File: config.mk
export PLATFORM = ihp-sg13g2
export DESIGN_NAME = pipe_ctrl
export DESIGN_NICKNAME = d
export VERILOG_FILES = /design/src/rtl/pipe_ctrl.sv
export SDC_FILE = /design/constraint.sdc
export NUM_CORES = 1
export LEC_CHECK = 0
export BUFFER_PORTS_ARGS = -buffer_cell sg13g2_buf_2
export CAP_MARGIN = 0
export CORE_MARGIN = 25
export CORE_UTILIZATION = 47
export CTS_CLUSTER_SIZE = 5
export DETAILED_ROUTE_END_ITERATION = 12
export GPL_ROUTABILITY_DRIVEN = 0
export PLACE_DENSITY = 0.8
export SYNTH_ARGS = -nofsm -noshare
export SYNTH_HDL_FRONTEND = slang
export SYNTH_SLANG_ARGS = --single-unit
File: constraint.sdc
create_clock -name clk_i -period 1.05 [get_ports clk_i]
set_input_delay 0 -clock clk_i [delete_from_list [all_inputs] [get_ports clk_i]]
set_output_delay 0 -clock clk_i [all_outputs]
set_load 0.03 [all_outputs]
File: src/rtl/pipe_ctrl.sv
// Pipelined control unit: decodes the ID instruction and carries control through EX/MEM/WB.
// Define CTRL_LOAD_USE_EN to enable load-use hazard detection and stall.
module pipe_ctrl #(
    parameter int unsigned ALUOP_W = 3,
    parameter int unsigned MUL_LAT = 3,
    parameter int unsigned REG_W   = 5
) (
    input  logic               clk_i,
    input  logic               rst_i,
    input  logic [31:0]        instr_i,
    input  logic               flush_i,
    output logic [ALUOP_W-1:0] ex_alu_op_o,
    output logic               ex_alu_src_o,
    output logic               ex_branch_o,
    output logic [REG_W-1:0]   ex_rd_o,
    output logic               mem_read_o,
    output logic               mem_write_o,
    output logic [REG_W-1:0]   mem_rd_o,
    output logic               wb_reg_write_o,
    output logic               wb_mem_to_reg_o,
    output logic [REG_W-1:0]   wb_rd_o,
    output logic               stall_o
);

    localparam int unsigned CNT_W = $clog2(MUL_LAT + 1);

    localparam logic [6:0] OPC_R      = 7'b0110011;
    localparam logic [6:0] OPC_I      = 7'b0010011;
    localparam logic [6:0] OPC_LOAD   = 7'b0000011;
    localparam logic [6:0] OPC_STORE  = 7'b0100011;
    localparam logic [6:0] OPC_BRANCH = 7'b1100011;

    localparam logic [ALUOP_W-1:0] ALU_ADD = ALUOP_W'(0);
    localparam logic [ALUOP_W-1:0] ALU_SUB = ALUOP_W'(2);
    localparam logic [ALUOP_W-1:0] ALU_MUL = ALUOP_W'(3);

    localparam logic [CNT_W-1:0] CNT_LOAD = CNT_W'(MUL_LAT - 1);
    localparam logic [CNT_W-1:0] CNT_ONE  = CNT_W'(1);

    typedef enum logic {
        S_IDLE = 1'b0,
        S_BUSY = 1'b1
    } state_t;

    state_t             r_state;
    state_t             w_state_nxt;
    logic [CNT_W-1:0]   r_cnt;
    logic [CNT_W-1:0]   w_cnt_nxt;

    logic [ALUOP_W-1:0] w_alu_op;
    logic               w_alu_src;
    logic               w_branch;
    logic               w_mem_read;
    logic               w_mem_write;
    logic               w_reg_write;
    logic               w_mem_to_reg;
    logic [REG_W-1:0]   w_rd;
    logic               w_is_mul;

    logic               w_load_use;
    logic               w_mul_enter;
    logic               w_busy;
    logic               w_busy_last;
    logic               w_unused;

    logic [ALUOP_W-1:0] r_ex_alu_op;
    logic               r_ex_alu_src;
    logic               r_ex_branch;
    logic               r_ex_mem_read;
    logic               r_ex_mem_write;
    logic               r_ex_reg_write;
    logic               r_ex_mem_to_reg;
    logic [REG_W-1:0]   r_ex_rd;

    logic               r_mem_read;
    logic               r_mem_write;
    logic               r_mem_reg_write;
    logic               r_mem_mem_to_reg;
    logic [REG_W-1:0]   r_mem_rd;

    logic               r_wb_reg_write;
    logic               r_wb_mem_to_reg;
    logic [REG_W-1:0]   r_wb_rd;

    // Opcode decode of the ID-stage instruction; unknown opcodes decode as a bubble
    always_comb begin
        w_alu_op     = ALU_ADD;
        w_alu_src    = 1'b0;
        w_branch     = 1'b0;
        w_mem_read   = 1'b0;
        w_mem_write  = 1'b0;
        w_reg_write  = 1'b0;
        w_mem_to_reg = 1'b0;
        w_rd         = '0;
        w_is_mul     = 1'b0;
        case (instr_i[6:0])
            OPC_R: begin
                w_reg_write = 1'b1;
                w_rd        = REG_W'(instr_i[11:7]);
                if (instr_i[30]) begin
                    w_alu_op = ALU_SUB;
                end else if (instr_i[25]) begin
                    w_alu_op = ALU_MUL;
                    w_is_mul = 1'b1;
                end else begin
                    w_alu_op = ALUOP_W'(instr_i[14:12]);
                end
            end
            OPC_I: begin
                w_alu_src   = 1'b1;
                w_reg_write = 1'b1;
                w_rd        = REG_W'(instr_i[11:7]);
                w_alu_op    = ALUOP_W'(instr_i[14:12]);
            end
            OPC_LOAD: begin
                w_alu_src    = 1'b1;
                w_reg_write  = 1'b1;
                w_mem_read   = 1'b1;
                w_mem_to_reg = 1'b1;
                w_rd         = REG_W'(instr_i[11:7]);
            end
            OPC_STORE: begin
                w_alu_src   = 1'b1;
                w_mem_write = 1'b1;
            end
            OPC_BRANCH: begin
                w_branch = 1'b1;
                w_alu_op = ALU_SUB;
            end
            default: ;
        endcase
    end

    assign w_unused = ^instr_i;

`ifdef CTRL_LOAD_USE_EN
    logic w_uses_rs2;
    assign w_uses_rs2 = (instr_i[6:0] == OPC_R) || (instr_i[6:0] == OPC_STORE) ||
                        (instr_i[6:0] == OPC_BRANCH);
    assign w_load_use = r_ex_mem_read && (r_ex_rd != '0) &&
                        ((r_ex_rd == REG_W'(instr_i[19:15])) ||
                         (w_uses_rs2 && (r_ex_rd == REG_W'(instr_i[24:20]))));
`else
    assign w_load_use = 1'b0;
`endif

    assign w_mul_enter = w_is_mul && !w_load_use && !flush_i;

    // MUL FSM state register
    always_ff @(posedge clk_i or posedge rst_i) begin
        if (rst_i) begin
            r_state <= S_IDLE;
            r_cnt   <= '0;
        end else begin
            r_state <= w_state_nxt;
            r_cnt   <= w_cnt_nxt;
        end
    end

    // MUL FSM next state; the final BUSY edge (counter at 1) releases EX
    always_comb begin
        w_state_nxt = r_state;
        w_cnt_nxt   = r_cnt;
        case (r_state)
            S_IDLE: begin
                if (w_mul_enter && (MUL_LAT > 1)) begin
                    w_state_nxt = S_BUSY;
                    w_cnt_nxt   = CNT_LOAD;
                end
            end
            S_BUSY: begin
                w_cnt_nxt = r_cnt - CNT_ONE;
                if (r_cnt == CNT_ONE) begin
                    w_state_nxt = S_IDLE;
                end
            end
            default: w_state_nxt = S_IDLE;
        endcase
    end

    // MUL FSM outputs
    always_comb begin
        w_busy      = 1'b0;
        w_busy_last = 1'b0;
        case (r_state)
            S_BUSY: begin
                w_busy      = 1'b1;
                w_busy_last = (r_cnt == CNT_ONE);
            end
            default: ;
        endcase
    end

    assign stall_o = w_busy || w_load_use;

    // EX register: holds during MUL, bubbles on load-use, flush and MUL release
    always_ff @(posedge clk_i or posedge rst_i) begin
        if (rst_i) begin
            r_ex_alu_op     <= '0;
            r_ex_alu_src    <= 1'b0;
            r_ex_branch     <= 1'b0;
            r_ex_mem_read   <= 1'b0;
            r_ex_mem_write  <= 1'b0;
            r_ex_reg_write  <= 1'b0;
            r_ex_mem_to_reg <= 1'b0;
            r_ex_rd         <= '0;
        end else if (w_busy && !w_busy_last) begin
            r_ex_alu_op     <= r_ex_alu_op;
        end else if (w_busy_last || w_load_use || flush_i) begin
            r_ex_alu_op     <= '0;
            r_ex_alu_src    <= 1'b0;
            r_ex_branch     <= 1'b0;
            r_ex_mem_read   <= 1'b0;
            r_ex_mem_write  <= 1'b0;
            r_ex_reg_write  <= 1'b0;
            r_ex_mem_to_reg <= 1'b0;
            r_ex_rd         <= '0;
        end else begin
            r_ex_alu_op     <= w_alu_op;
            r_ex_alu_src    <= w_alu_src;
            r_ex_branch     <= w_branch;
            r_ex_mem_read   <= w_mem_read;
            r_ex_mem_write  <= w_mem_write;
            r_ex_reg_write  <= w_reg_write;
            r_ex_mem_to_reg <= w_mem_to_reg;
            r_ex_rd         <= w_rd;
        end
    end

    // MEM register: bubble while a MUL is still occupying EX
    always_ff @(posedge clk_i or posedge rst_i) begin
        if (rst_i) begin
            r_mem_read       <= 1'b0;
            r_mem_write      <= 1'b0;
            r_mem_reg_write  <= 1'b0;
            r_mem_mem_to_reg <= 1'b0;
            r_mem_rd         <= '0;
        end else if (w_busy && !w_busy_last) begin
            r_mem_read       <= 1'b0;
            r_mem_write      <= 1'b0;
            r_mem_reg_write  <= 1'b0;
            r_mem_mem_to_reg <= 1'b0;
            r_mem_rd         <= '0;
        end else begin
            r_mem_read       <= r_ex_mem_read;
            r_mem_write      <= r_ex_mem_write;
            r_mem_reg_write  <= r_ex_reg_write;
            r_mem_mem_to_reg <= r_ex_mem_to_reg;
            r_mem_rd         <= r_ex_rd;
        end
    end

    // WB register always advances
    always_ff @(posedge clk_i or posedge rst_i) begin
        if (rst_i) begin
            r_wb_reg_write  <= 1'b0;
            r_wb_mem_to_reg <= 1'b0;
            r_wb_rd         <= '0;
        end else begin
            r_wb_reg_write  <= r_mem_reg_write;
            r_wb_mem_to_reg <= r_mem_mem_to_reg;
            r_wb_rd         <= r_mem_rd;
        end
    end

    assign ex_alu_op_o     = r_ex_alu_op;
    assign ex_alu_src_o    = r_ex_alu_src;
    assign ex_branch_o     = r_ex_branch;
    assign ex_rd_o         = r_ex_rd;
    assign mem_read_o      = r_mem_read;
    assign mem_write_o     = r_mem_write;
    assign mem_rd_o        = r_mem_rd;
    assign wb_reg_write_o  = r_wb_reg_write;
    assign wb_mem_to_reg_o = r_wb_mem_to_reg;
    assign wb_rd_o         = r_wb_rd;

endmodule

==> metrics.txt, run 1 <==
# TYPE chip_impl_metric gauge
chip_impl_metric{name="io-pin-count",unit=""} 60
chip_impl_metric{name="post_cts.resized_instances",unit=""} 0
chip_impl_metric{name="synth.net_count",unit=""} 146
chip_impl_info{name="rsz0062_at_grt",value="false"} 1
chip_impl_metric{name="vdd_drop_max",unit="mV"} 4.40
chip_impl_metric{name="chipWidth",unit="um"} 119
chip_impl_metric{name="finalWirelength",unit="mm"} 4.31
chip_impl_metric{name="netSwitchingFraction",unit=""} 0.148
chip_impl_metric{name="fin_crit_sh",unit=""} 0.868
chip_impl_metric{name="final.hold.worst_slack",unit="ns"} 0.0168
chip_impl_metric{name="max-clock-path-buffers",unit=""} 2
chip_impl_metric{name="report.final.setup_viol",unit=""} 0
chip_impl_metric{name="seq_area_frac_synth",unit=""} 0.676
chip_impl_metric{name="synth_cell_type_count",unit=""} 23
chip_impl_metric{name="worst-r2r-cell-count",unit=""} 4
chip_impl_metric{name="clock_skew",unit="ns"} 0.00602
chip_impl_info{name="cp-startpoint",value="instr_i[6]"} 1
chip_impl_info{name="cts.root.buffer_cell",value="buf_2"} 1
chip_impl_info{name="worst_hold_path.endpoint",value="r_state"} 1
chip_impl_metric{name="hpwlAfterDp",unit="mm"} 3.49
chip_impl_metric{name="synthesis.area_per_instance",unit="um2"} 20.2
chip_impl_metric{name="drc",unit=""} 0
chip_impl_info{name="cts_tree",value="done"} 1
chip_impl_metric{name="cts_setup_buffers",unit=""} 0
chip_impl_metric{name="dr_wl_metal3",unit="mm"} 2.07
chip_impl_metric{name="wl_per_cell",unit="um"} 24.1
chip_impl_metric{name="largest_net_degree_at_the_start_of_global_routing",unit=""} 9
chip_impl_metric{name="cp_max_fanout",unit=""} 6
chip_impl_metric{name="insertion_delay",unit="ns"} 0.22
chip_impl_info{name="run_status",value="finished, final reports clean"} 1
chip_impl_metric{name="areaGrowthSynthToFinish",unit="%"} 28.4
chip_impl_metric{name="vias",unit=""} 951
chip_impl_metric{name="cts_hold_repair.buffers",unit=""} 7
chip_impl_metric{name="drtPass1Iterations",unit=""} 4
chip_impl_metric{name="timing.final.hold_violations",unit=""} 0
chip_impl_metric{name="cts_made_buffers",unit=""} 9
chip_impl_info{name="end_kind",value="flip-flop"} 1
chip_impl_metric{name="portBuffers",unit=""} 44
chip_impl_metric{name="data_arrival_critical_path",unit="ns"} 0.99
chip_impl_info{name="worstHoldPathType",value="input pin to flip-flop"} 1
chip_impl_metric{name="diodes",unit=""} 0
chip_impl_metric{name="ant_nets",unit=""} 0
chip_impl_metric{name="finish.net_count",unit=""} 215
chip_impl_metric{name="dr.first_iter.drc_count",unit=""} 47
chip_impl_metric{name="power.share.combinational",unit=""} 0.070
chip_impl_metric{name="worstPathRequired",unit="ns"} 1.13
chip_impl_metric{name="max_fanout_violation_count",unit=""} 0
chip_impl_metric{name="max_slew_headroom_at_the_worst_pin",unit=""} 0.909
chip_impl_metric{name="dpl_worst_slack",unit="ns"} 0.174
chip_impl_metric{name="metal4_length",unit="um"} 57
chip_impl_metric{name="internal_power",unit="W"} 0.00190
chip_impl_metric{name="sum_of_negative_setup_slack",unit="ns"} 0
chip_impl_metric{name="p_sw",unit="W"} 0.000329
chip_impl_info{name="crit_reg_reg_startpoint",value="r_state"} 1
chip_impl_metric{name="post_route_cells_drive_above_1_share",unit=""} 0.330
chip_impl_info{name="timing.hold.worst.start",value="instr_i[5]"} 1
chip_impl_metric{name="floorplan.rows",unit=""} 17
chip_impl_metric{name="fp.dieH",unit="um"} 119
chip_impl_info{name="worst_r2r_endpoint",value="ex_rd_o[3]"} 1
chip_impl_metric{name="total_power_divided_by_cell_area",unit="nW/um2"} 773
chip_impl_metric{name="cts.sinks",unit=""} 31
chip_impl_metric{name="depth_of_the_worst_hold_timing_path",unit=""} 3
chip_impl_metric{name="netlist_instances",unit=""} 111
chip_impl_info{name="timing.critical_path.from_type",value="input pin"} 1
chip_impl_metric{name="initial_core_utilization",unit=""} 0.509
chip_impl_metric{name="tapcell.inserted",unit=""} 0
chip_impl_metric{name="power.static_leakage",unit="nW"} 112
chip_impl_metric{name="postLayoutCoreUtil",unit=""} 0.654
chip_impl_metric{name="core_area",unit="um2"} 4410
chip_impl_metric{name="shortest_period_the_worst_path_allows",unit="ns"} 0.911
chip_impl_metric{name="ys_seq_elements",unit=""} 31
chip_impl_metric{name="worst-slew-pin-transition",unit="ns"} 0.228
chip_impl_metric{name="grt_remaining_overflow",unit=""} 0
chip_impl_metric{name="full_die_area",unit="um2"} 14200
chip_impl_metric{name="first_global_vias",unit=""} 1043
chip_impl_metric{name="final.setup.worst_slack",unit="ns"} 0.139
chip_impl_metric{name="syn_area",unit="um2"} 2250
chip_impl_metric{name="clk_pin_slew_worst_paths",unit="ns"} 0.05
chip_impl_metric{name="globalRouteTotalUtil",unit=""} 0.0442
chip_impl_metric{name="htree_num_levels",unit=""} 3
chip_impl_metric{name="post_drt_via_cell_ratio",unit=""} 5.31
chip_impl_metric{name="fmaxAchievable",unit="MHz"} 1100
chip_impl_metric{name="ys.warnings.count",unit=""} 1
chip_impl_metric{name="grt_pass1_wl",unit="mm"} 6.64
chip_impl_metric{name="setup.reg_to_reg.worst_slack",unit="ns"} 0.16
chip_impl_metric{name="sequentialPowerShare",unit=""} 0.747
chip_impl_metric{name="max_slew_violation_total_from_the_final_report",unit=""} 0
chip_impl_info{name="crit_type",value="input pin to flip-flop"} 1
chip_impl_metric{name="cap_viol_max_count",unit=""} 0
chip_impl_metric{name="initial_antenna_violation_count",unit=""} 0
chip_impl_metric{name="route.layer.metal2.wl",unit="mm"} 2.19
chip_impl_metric{name="p_clk_frac",unit=""} 0.183
## placed cells by master (no fill, tap or decap), drive strengths merged
cell	synthesis	routed
nor2	3	3
inv	10	11
or2	3	3
nand2b	7	7
or4	2	2
nor3	1	1
buf	3	62
nor4	1	1
dlygate4sd3	0	8
nand2	15	15
a22oi	1	1
dfrbpq	31	31
a21o	1	1
nand3b	2	2
a21oi	2	2
and2	9	9
o21ai	17	17
nor2b	2	2
or3	1	1
## power groups by stage
stage,clock network [W],registers (W),logic (W)
5_1_grt,0.000476,0.00167,0.000172
3_5_place_dp,0,0.00169,0.000137
3_3_place_gp,0,0.00169,0.000130
4_1_cts,0.000418,0.00167,0.000154
2_1_floorplan,0,0.00169,0.0000852
6_report,0.000409,0.00167,0.000155
## worst max-delay path by stage
stage | endpoint | slack (ns) | cells after the start
floorplan | r_state | 0.14 | 5
detailed placement | ex_rd_o[3] | 0.17 | 4
global route | ex_rd_o[3] | 0.07 | 4
finish | ex_rd_o[3] | 0.14 | 6
CTS | ex_rd_o[3] | 0.15 | 6
global placement | ex_rd_o[3] | 0.20 | 4
## stage by stage
stage	total power, W	cells	area [um2]
after global placement	0.00182	161	2670
after CTS	0.00224	178	2870
after floorplan	0.00177	111	2250
after global routing	0.00231	179	2880
after detailed placement	0.00183	161	2670
final	0.00223	179	2880
## cell type report
cell class / count / area, um2
Inverter: 10 / 54.4
Multi-Input combinational cell: 67 / 628
Clock inverter: 1 / 5.44
Fill cell: 222 / 1530
Sequential cell: 31 / 1520
Timing Repair Buffer: 61 / 597
Clock buffer: 9 / 81.6
## synth_stat cells
cell type  count  area share
dfrbpq_1      31        0.68
o21ai_1       17       0.069
nand2_1       14       0.045
inv_1         10       0.024
and2_1         9       0.036
nand2b_1       6       0.024
nor2_1         3      0.0097
a21oi_1        2      0.0081
nand3b_1       2       0.011
nor2b_1        2      0.0081
or2_1          2      0.0081
or4_1          2       0.013
a21o_1         1      0.0057
a22oi_1        1      0.0048
buf_1          1      0.0032
buf_4          1      0.0065
buf_8          1       0.011
nand2_2        1      0.0048
nand2b_2       1      0.0065
nor3_1         1      0.0040
nor4_2         1      0.0097
or2_2          1      0.0048
or3_2          1      0.0065
## layer usage
metal   vias to the layer above  GRT usage  share of wire
Metal2                      421      0.108           0.51
Metal1                      521          -              -
Metal5                        -          0              0
Metal4                        0          0          0.013
Metal3                        9     0.0727           0.48
## cell families after synthesis
kind of cell | after synthesis | synth area share
AO/OA/AOI/OAI | 21 | 0.0872
buffers and inverters | 13 | 0.0444
flip-flops | 31 | 0.676
AND/OR/NAND/NOR | 46 | 0.192
## worst max-delay path: stages
cell and delay [ns]:
dlygate4sd3_1 0.36, buf_2 0.09, nand2b_1 0.09, nor4_2 0.18
nand2_2 0.15, o21ai_1 0.12
(Power assumes the default switching activity.)
==> inputs of run 2 (changes only) <==
==> config.mk (replaced) <==
export PLATFORM = ihp-sg13g2
export DESIGN_NAME = pipe_ctrl
export DESIGN_NICKNAME = d
export VERILOG_FILES = /design/src/rtl/pipe_ctrl.sv
export SDC_FILE = /design/constraint.sdc
export NUM_CORES = 1
export LEC_CHECK = 0
export CAP_MARGIN = 0
export CORE_AREA = 25 25 88 91
export CTS_CLUSTER_SIZE = 5
export DETAILED_ROUTE_END_ITERATION = 12
export DIE_AREA = 0 0 113 116
export DONT_BUFFER_PORTS = 1
export GPL_ROUTABILITY_DRIVEN = 0
export PLACE_DENSITY = 0.78
export SYNTH_ARGS = -nofsm -noshare
export SYNTH_HDL_FRONTEND = slang
export SYNTH_SLANG_ARGS = --single-unit
==> run 2 against run 1 <==
First-iteration DRC count grew 21%. Critical endpoint is now ex_alu_op_o[0]. Maximum frequency shrank 9.9%. Core utilization grew 0.84 points. Highest routed layer unchanged.
==> metrics.txt, run 2 (synthesis gave the netlist of run 1 again) <==
# TYPE chip_impl_metric gauge
chip_impl_metric{name="io-pin-count",unit=""} 60
chip_impl_metric{name="floorplan.rows",unit=""} 17
chip_impl_metric{name="max_slew_violation_total_from_the_final_report",unit=""} 0
chip_impl_metric{name="cp_max_fanout",unit=""} 8
chip_impl_info{name="critical_path.slowest_cell",value="dlygate4sd3_1"} 1
chip_impl_metric{name="initial_core_utilization",unit=""} 0.560
chip_impl_metric{name="htree_num_levels",unit=""} 3
chip_impl_info{name="worstHoldPathType",value="input pin to flip-flop"} 1
chip_impl_metric{name="internal_power",unit="W"} 0.00190
chip_impl_metric{name="finish.net_count",unit=""} 182
chip_impl_metric{name="worstPathRequired",unit="ns"} 1.15
chip_impl_metric{name="wl_per_cell",unit="um"} 29.3
chip_impl_metric{name="p_clk_frac",unit=""} 0.186
chip_impl_metric{name="largest_net_degree_at_the_start_of_global_routing",unit=""} 9
chip_impl_metric{name="route.layer.metal2.wl",unit="mm"} 2.33
chip_impl_metric{name="full_die_area",unit="um2"} 13100
chip_impl_metric{name="dpl_worst_slack",unit="ns"} 0.153
chip_impl_metric{name="grt_remaining_overflow",unit=""} 0
chip_impl_metric{name="drtPass1Iterations",unit=""} 4
chip_impl_metric{name="tapcell.inserted",unit=""} 0
chip_impl_metric{name="dr_wl_metal3",unit="mm"} 1.85
chip_impl_metric{name="sequentialPowerShare",unit=""} 0.749
chip_impl_metric{name="cts.sinks",unit=""} 31
chip_impl_metric{name="p_sw",unit="W"} 0.000326
chip_impl_metric{name="drc",unit=""} 0
chip_impl_info{name="layout_commonest_cell",value="dfrbpq_1"} 1
chip_impl_metric{name="power.static_leakage",unit="nW"} 102
chip_impl_metric{name="power.share.combinational",unit=""} 0.065
chip_impl_info{name="mostFrequentLayoutCells",value="31 x dfrbpq_1, 18 x dlygate4sd3_1, 17 x o21ai_1"} 1
chip_impl_metric{name="ant_nets",unit=""} 0
chip_impl_metric{name="post_drt_via_cell_ratio",unit=""} 5.85
chip_impl_metric{name="report.final.setup_viol",unit=""} 0
chip_impl_metric{name="grt_pass1_wl",unit="mm"} 6.54
chip_impl_metric{name="worst-slew-pin-transition",unit="ns"} 0.219
chip_impl_metric{name="chipWidth",unit="um"} 113
chip_impl_metric{name="cp_slowest_stage_delay",unit="ns"} 0.45
chip_impl_metric{name="netSwitchingFraction",unit=""} 0.146
chip_impl_metric{name="fmaxAchievable",unit="MHz"} 989
chip_impl_metric{name="finalWirelength",unit="mm"} 4.28
chip_impl_metric{name="max-clock-path-buffers",unit=""} 2
chip_impl_metric{name="shortest_period_the_worst_path_allows",unit="ns"} 1.01
chip_impl_metric{name="sum_of_negative_setup_slack",unit="ns"} 0
chip_impl_info{name="cts_tree",value="done"} 1
chip_impl_info{name="end_kind",value="flip-flop"} 1
chip_impl_metric{name="vdd_drop_max",unit="mV"} 2.99
chip_impl_info{name="crit_type",value="input pin to flip-flop"} 1
chip_impl_metric{name="areaGrowthSynthToFinish",unit="%"} 18.3
chip_impl_metric{name="setup.reg_to_reg.worst_slack",unit="ns"} 0.13
chip_impl_metric{name="initial_antenna_violation_count",unit=""} 0
chip_impl_metric{name="max_fanout_violation_count",unit=""} 0
chip_impl_metric{name="core_area",unit="um2"} 4010
chip_impl_metric{name="fin_crit_sh",unit=""} 0.963
chip_impl_metric{name="fp.dieH",unit="um"} 116
chip_impl_metric{name="clk_pin_slew_worst_paths",unit="ns"} 0.05
chip_impl_info{name="cts.root.buffer_cell",value="buf_2"} 1
chip_impl_metric{name="post_route_cells_drive_above_1_share",unit=""} 0.103
chip_impl_metric{name="first_global_vias",unit=""} 851
chip_impl_metric{name="insertion_delay",unit="ns"} 0.22
chip_impl_metric{name="metal4_length",unit="um"} 99
chip_impl_info{name="run_status",value="finished, final reports clean"} 1
chip_impl_metric{name="final.setup.worst_slack",unit="ns"} 0.0389
chip_impl_metric{name="dr.first_iter.drc_count",unit=""} 57
chip_impl_metric{name="cts_made_buffers",unit=""} 9
chip_impl_metric{name="total_power_divided_by_cell_area",unit="nW/um2"} 839
chip_impl_metric{name="vias",unit=""} 854
chip_impl_metric{name="diodes",unit=""} 0
chip_impl_metric{name="max_slew_headroom_at_the_worst_pin",unit=""} 0.913
chip_impl_metric{name="final.hold.worst_slack",unit="ns"} 0.0216
chip_impl_info{name="crit_chain",value="dlygate4sd3_1 > a21oi_1 > a21o_1 > dlygate4sd3_1 > o21ai_1"} 1
chip_impl_metric{name="globalRouteTotalUtil",unit=""} 0.0478
chip_impl_metric{name="hpwlAfterDp",unit="mm"} 3.27
chip_impl_metric{name="data_arrival_critical_path",unit="ns"} 1.11
chip_impl_info{name="timing.critical_path.from_type",value="input pin"} 1
chip_impl_info{name="cp_common_cell",value="dlygate4sd3_1"} 1
chip_impl_info{name="rsz0062_at_grt",value="false"} 1
chip_impl_metric{name="cap_viol_max_count",unit=""} 0
chip_impl_metric{name="clock_skew",unit="ns"} 0.00520
chip_impl_metric{name="portBuffers",unit=""} 0
chip_impl_metric{name="timing.final.hold_violations",unit=""} 0
[run 2: power groups by stage]
stage | Combinational (W) | Clock [W] | Sequential [W]
3_3_place_gp | 0.0000940 | 0 | 0.00169
3_5_place_dp | 0.0000986 | 0 | 0.00169
6_report | 0.000144 | 0.000415 | 0.00167
5_1_grt | 0.000160 | 0.000467 | 0.00167
4_1_cts | 0.000144 | 0.000420 | 0.00167
2_1_floorplan | 0.0000852 | 0 | 0.00169
[run 2: layout make-up]
| type | count | area (um2) |
|---|---|---|
| Fill cell | 184 | 1350 |
| Clock inverter | 1 | 5.44 |
| Inverter | 10 | 54.4 |
| Clock buffer | 9 | 81.6 |
| Sequential cell | 31 | 1520 |
| Multi-Input combinational cell | 67 | 628 |
| Timing Repair Buffer | 28 | 368 |
[run 2: critical path: cells and delay by family]
kind / cells / cell delay [ns]
buf+inv: 2 / 0.82
compound gates: 3 / 0.29
[run 2: layer usage]
metal   vias to the layer above  track usage  share of wire
Metal2                      379        0.127           0.54
Metal1                      456            -              -
Metal3                       19       0.0700           0.43
Metal5                        -            0              0
Metal4                        0            0          0.023
[run 2: metrics by stage]
step | utilization | instance area (um2) | cells | total power, W
finish | 0.662 | 2660 | 146 | 0.00223
global route | 0.662 | 2660 | 146 | 0.00230
CTS | 0.661 | 2650 | 145 | 0.00223
detailed placement | 0.566 | 2270 | 117 | 0.00179
global placement | 0.566 | 2270 | 117 | 0.00178
floorplan | - | 2250 | 111 | 0.00177
[run 2: what timing repair did]
item	CTS	global route
setup endpoints to repair	0	1
endpoints found under the hold margin	14	0
hold buffers	18	0
setup buffers	0	1
resized for setup	0	0
[run 2: final timing paths]
path / to / depth (start not counted) / start
max: ex_alu_op_o[0] / 5 / instr_i[5]
min: ex_alu_op_o[2] / 4 / instr_i[1]
max reg2reg: r_ex_reg_write / 4 / r_state
min reg2reg: wb_reg_write_o / 0 / r_mem_reg_write
max in group asynchronous: wb_rd_o[2] / 2 / rst_i
min in group asynchronous: wb_rd_o[1] / 1 / rst_i
==> inputs of run 3 (changes only) <==
==> constraint.sdc (replaced) <==
create_clock -name clk_i -period 1.05 [get_ports clk_i]
set_input_delay 0.21 -clock clk_i [delete_from_list [all_inputs] [get_ports clk_i]]
set_output_delay 0.21 -clock clk_i [all_outputs]
set_load 0.03 [all_outputs]
==> run 3 against run 2 <==
Non-clock buffer count down 20. Flip-flop and latch count unchanged. Critical path type is now flip-flop to flip-flop. Critical path depth is 1 lower. Sequential share of layout area grew 7.5 points. Clock power decreased by 3%. Design area decreased by 12%. Combinational power decreased by 33%. Via count is 10% lower. Total power fell by 2.6%. First-iteration DRC count fell by 14%. Largest power group unchanged. Maximum frequency is 14% higher.
==> metrics.txt, run 3 (synthesis gave the netlist of run 1 again) <==
# TYPE chip_impl_metric gauge
chip_impl_info{name="run_status",value="finished, final reports clean"} 1
chip_impl_info{name="crit_chain",value="buf_1 > nand2_1 > buf_1 > o21ai_1"} 1
chip_impl_metric{name="clock_skew",unit="ns"} 0.00674
chip_impl_info{name="cts_tree",value="done"} 1
chip_impl_metric{name="insertion_delay",unit="ns"} 0.22
chip_impl_metric{name="cap_viol_max_count",unit=""} 0
chip_impl_metric{name="clk_pin_slew_worst_paths",unit="ns"} 0.05
chip_impl_info{name="routed.top_layer",value="Metal4"} 1
chip_impl_metric{name="vias",unit=""} 769
chip_impl_metric{name="dr_wl_metal3",unit="mm"} 1.88
chip_impl_metric{name="core_area",unit="um2"} 4010
chip_impl_metric{name="htree_num_levels",unit=""} 3
chip_impl_metric{name="full_die_area",unit="um2"} 13100
chip_impl_info{name="cp_common_cell",value="buf_1"} 1
chip_impl_metric{name="area_used_by_sequential_logic_in_the_layout",unit="um2"} 1520
chip_impl_metric{name="fmaxAchievable",unit="MHz"} 1130
chip_impl_metric{name="hpwlAfterDp",unit="mm"} 3.25
chip_impl_metric{name="grt_remaining_overflow",unit=""} 0
chip_impl_info{name="timing.critical_path.from_type",value="flip-flop"} 1
chip_impl_metric{name="worstPathRequired",unit="ns"} 1.14
chip_impl_metric{name="route.layer.metal2.wl",unit="mm"} 1.98
chip_impl_metric{name="shortest_period_the_worst_path_allows",unit="ns"} 0.886
chip_impl_metric{name="grt_pass1_wl",unit="mm"} 5.99
chip_impl_metric{name="first_global_vias",unit=""} 858
chip_impl_info{name="mostFrequentLayoutCells",value="31 x dfrbpq_1, 17 x o21ai_1, 14 x nand2_1"} 1
chip_impl_metric{name="post_cts.resized_instances",unit=""} 0
chip_impl_metric{name="portBuffers",unit=""} 0
chip_impl_metric{name="worst-slew-pin-transition",unit="ns"} 0.222
chip_impl_metric{name="post_drt_via_cell_ratio",unit=""} 6.10
chip_impl_metric{name="max_fanout_violation_count",unit=""} 0
chip_impl_metric{name="largest_net_degree_at_the_start_of_global_routing",unit=""} 10
chip_impl_metric{name="cp_slowest_stage_delay",unit="ns"} 0.21
chip_impl_metric{name="cts_made_buffers",unit=""} 9
chip_impl_metric{name="globalRouteTotalUtil",unit=""} 0.0441
chip_impl_metric{name="sum_of_negative_setup_slack",unit="ns"} 0
chip_impl_metric{name="final.fill_count",unit=""} 208
chip_impl_metric{name="cp_max_fanout",unit=""} 8
chip_impl_metric{name="total_power_divided_by_cell_area",unit="nW/um2"} 924
chip_impl_metric{name="instances_no_fill",unit=""} 126
chip_impl_metric{name="io-pin-count",unit=""} 60
chip_impl_metric{name="initial_antenna_violation_count",unit=""} 0
chip_impl_metric{name="place_inst",unit=""} 116
chip_impl_info{name="critical_path.slowest_cell",value="dfrbpq_1"} 1
chip_impl_metric{name="drtPass1Iterations",unit=""} 3
chip_impl_info{name="rsz0062_at_grt",value="false"} 1
chip_impl_metric{name="data_arrival_critical_path",unit="ns"} 0.97
chip_impl_metric{name="max_slew_headroom_at_the_worst_pin",unit=""} 0.912
chip_impl_metric{name="cts.sinks",unit=""} 31
chip_impl_metric{name="areaGrowthSynthToFinish",unit="%"} 4.60
chip_impl_info{name="cts.root.buffer_cell",value="buf_2"} 1
chip_impl_metric{name="finish.net_count",unit=""} 162
chip_impl_metric{name="diodes",unit=""} 0
chip_impl_metric{name="initial_core_utilization",unit=""} 0.560
chip_impl_metric{name="metal4_length",unit="um"} 29
chip_impl_metric{name="drc",unit=""} 0
chip_impl_metric{name="ant_nets",unit=""} 0
chip_impl_metric{name="vdd_drop_max",unit="mV"} 3.67
chip_impl_metric{name="tapcell.inserted",unit=""} 0
chip_impl_metric{name="post_route_cells_drive_above_1_share",unit=""} 0.127
chip_impl_info{name="worstHoldPathType",value="input pin to flip-flop"} 1
chip_impl_metric{name="fp.dieH",unit="um"} 116
chip_impl_metric{name="finalWirelength",unit="mm"} 3.89
chip_impl_metric{name="fin_crit_sh",unit=""} 0.843
chip_impl_metric{name="floorplan.rows",unit=""} 17
chip_impl_metric{name="wl_per_cell",unit="um"} 30.9
chip_impl_metric{name="dr.first_iter.drc_count",unit=""} 49
chip_impl_metric{name="timing.final.hold_violations",unit=""} 0
chip_impl_metric{name="report.final.setup_viol",unit=""} 0
chip_impl_metric{name="power.static_leakage",unit="nW"} 113
chip_impl_metric{name="max-clock-path-buffers",unit=""} 2
chip_impl_metric{name="cts_hold_repair.buffers",unit=""} 0
chip_impl_metric{name="chipWidth",unit="um"} 113
chip_impl_metric{name="multi_input_area",unit="um2"} 628
chip_impl_metric{name="max_slew_violation_total_from_the_final_report",unit=""} 0
chip_impl_info{name="layout_commonest_cell",value="dfrbpq_1"} 1
chip_impl_metric{name="cts_setup_buffers",unit=""} 0
chip_impl_info{name="end_kind",value="flip-flop"} 1
chip_impl_info{name="crit_type",value="flip-flop to flip-flop"} 1
==> run 3: cell count changes in the layout (fill, tap and decap cells not counted) <==
cell / previous run / this run
buf_2: 10 / 11
dlygate4sd3_1: 18 / 0
buf_1: 9 / 6
==> run 3: per-stage QoR <==
| stage | area [um2] | hold WS, ns | util | power [W] | setup WS, ns |
|---|---|---|---|---|---|
| floorplan | 2250 | 0.184 | - | 0.00177 | 0.0960 |
| global placement | 2260 | 0.185 | 0.564 | 0.00178 | 0.147 |
| detailed placement | 2260 | 0.184 | 0.564 | 0.00179 | 0.111 |
| CTS | 2350 | 0.0978 | 0.586 | 0.00218 | 0.140 |
| global route | 2350 | 0.0820 | 0.586 | 0.00225 | 0.0558 |
| finish | 2350 | 0.104 | 0.586 | 0.00217 | 0.164 |
==> run 3: final cells by class <==
type | count | share of cell area
clock inverter | 1 | 0.00232
multi-input combinational | 67 | 0.267
clock buffer | 9 | 0.0347
timing repair buffer | 8 | 0.0263
sequential | 31 | 0.646
inverter | 10 | 0.0232
==> run 3: final timing paths <==
path / start / to / slack, ns / depth (start not counted)
hold / removal: instr_i[11] / ex_rd_o[4] / 0.10 / 2
setup reg to reg: r_state / r_ex_reg_write / 0.16 / 4
min in group asynchronous: rst_i / r_ex_mem_to_reg / 0.26 / 1
hold reg to reg: r_mem_reg_write / wb_reg_write_o / 0.19 / 0
setup / recovery: r_state / r_ex_reg_write / 0.16 / 4
max in group asynchronous: rst_i / r_ex_mem_write / 0.50 / 2
==> run 3: critical path: cells and delay by family, from the launching register on <==
family | cells | cell delay [ns]
DFF | 1 | 0.21
buffers and inverters | 2 | 0.34
AOI/OAI and AO/OA | 1 | 0.11
and+or+nand+nor | 1 | 0.10
==> run 3: report_power, final <==
part / total [W] / internal [W] / switching, W
logic: 0.0000971 / 0.0000486 / 0.0000485
clock network: 0.000404 / 0.000170 / 0.000233
registers: 0.00167 / 0.00165 / 0.0000232
total: 0.00217 / 0.00187 / 0.000305
==> run 3: per-layer routing <==
layer	GRT usage	up-vias
Metal1	-	414
Metal4	0	0
Metal5	0	-
Metal3	0.0714	11
Metal2	0.109	344
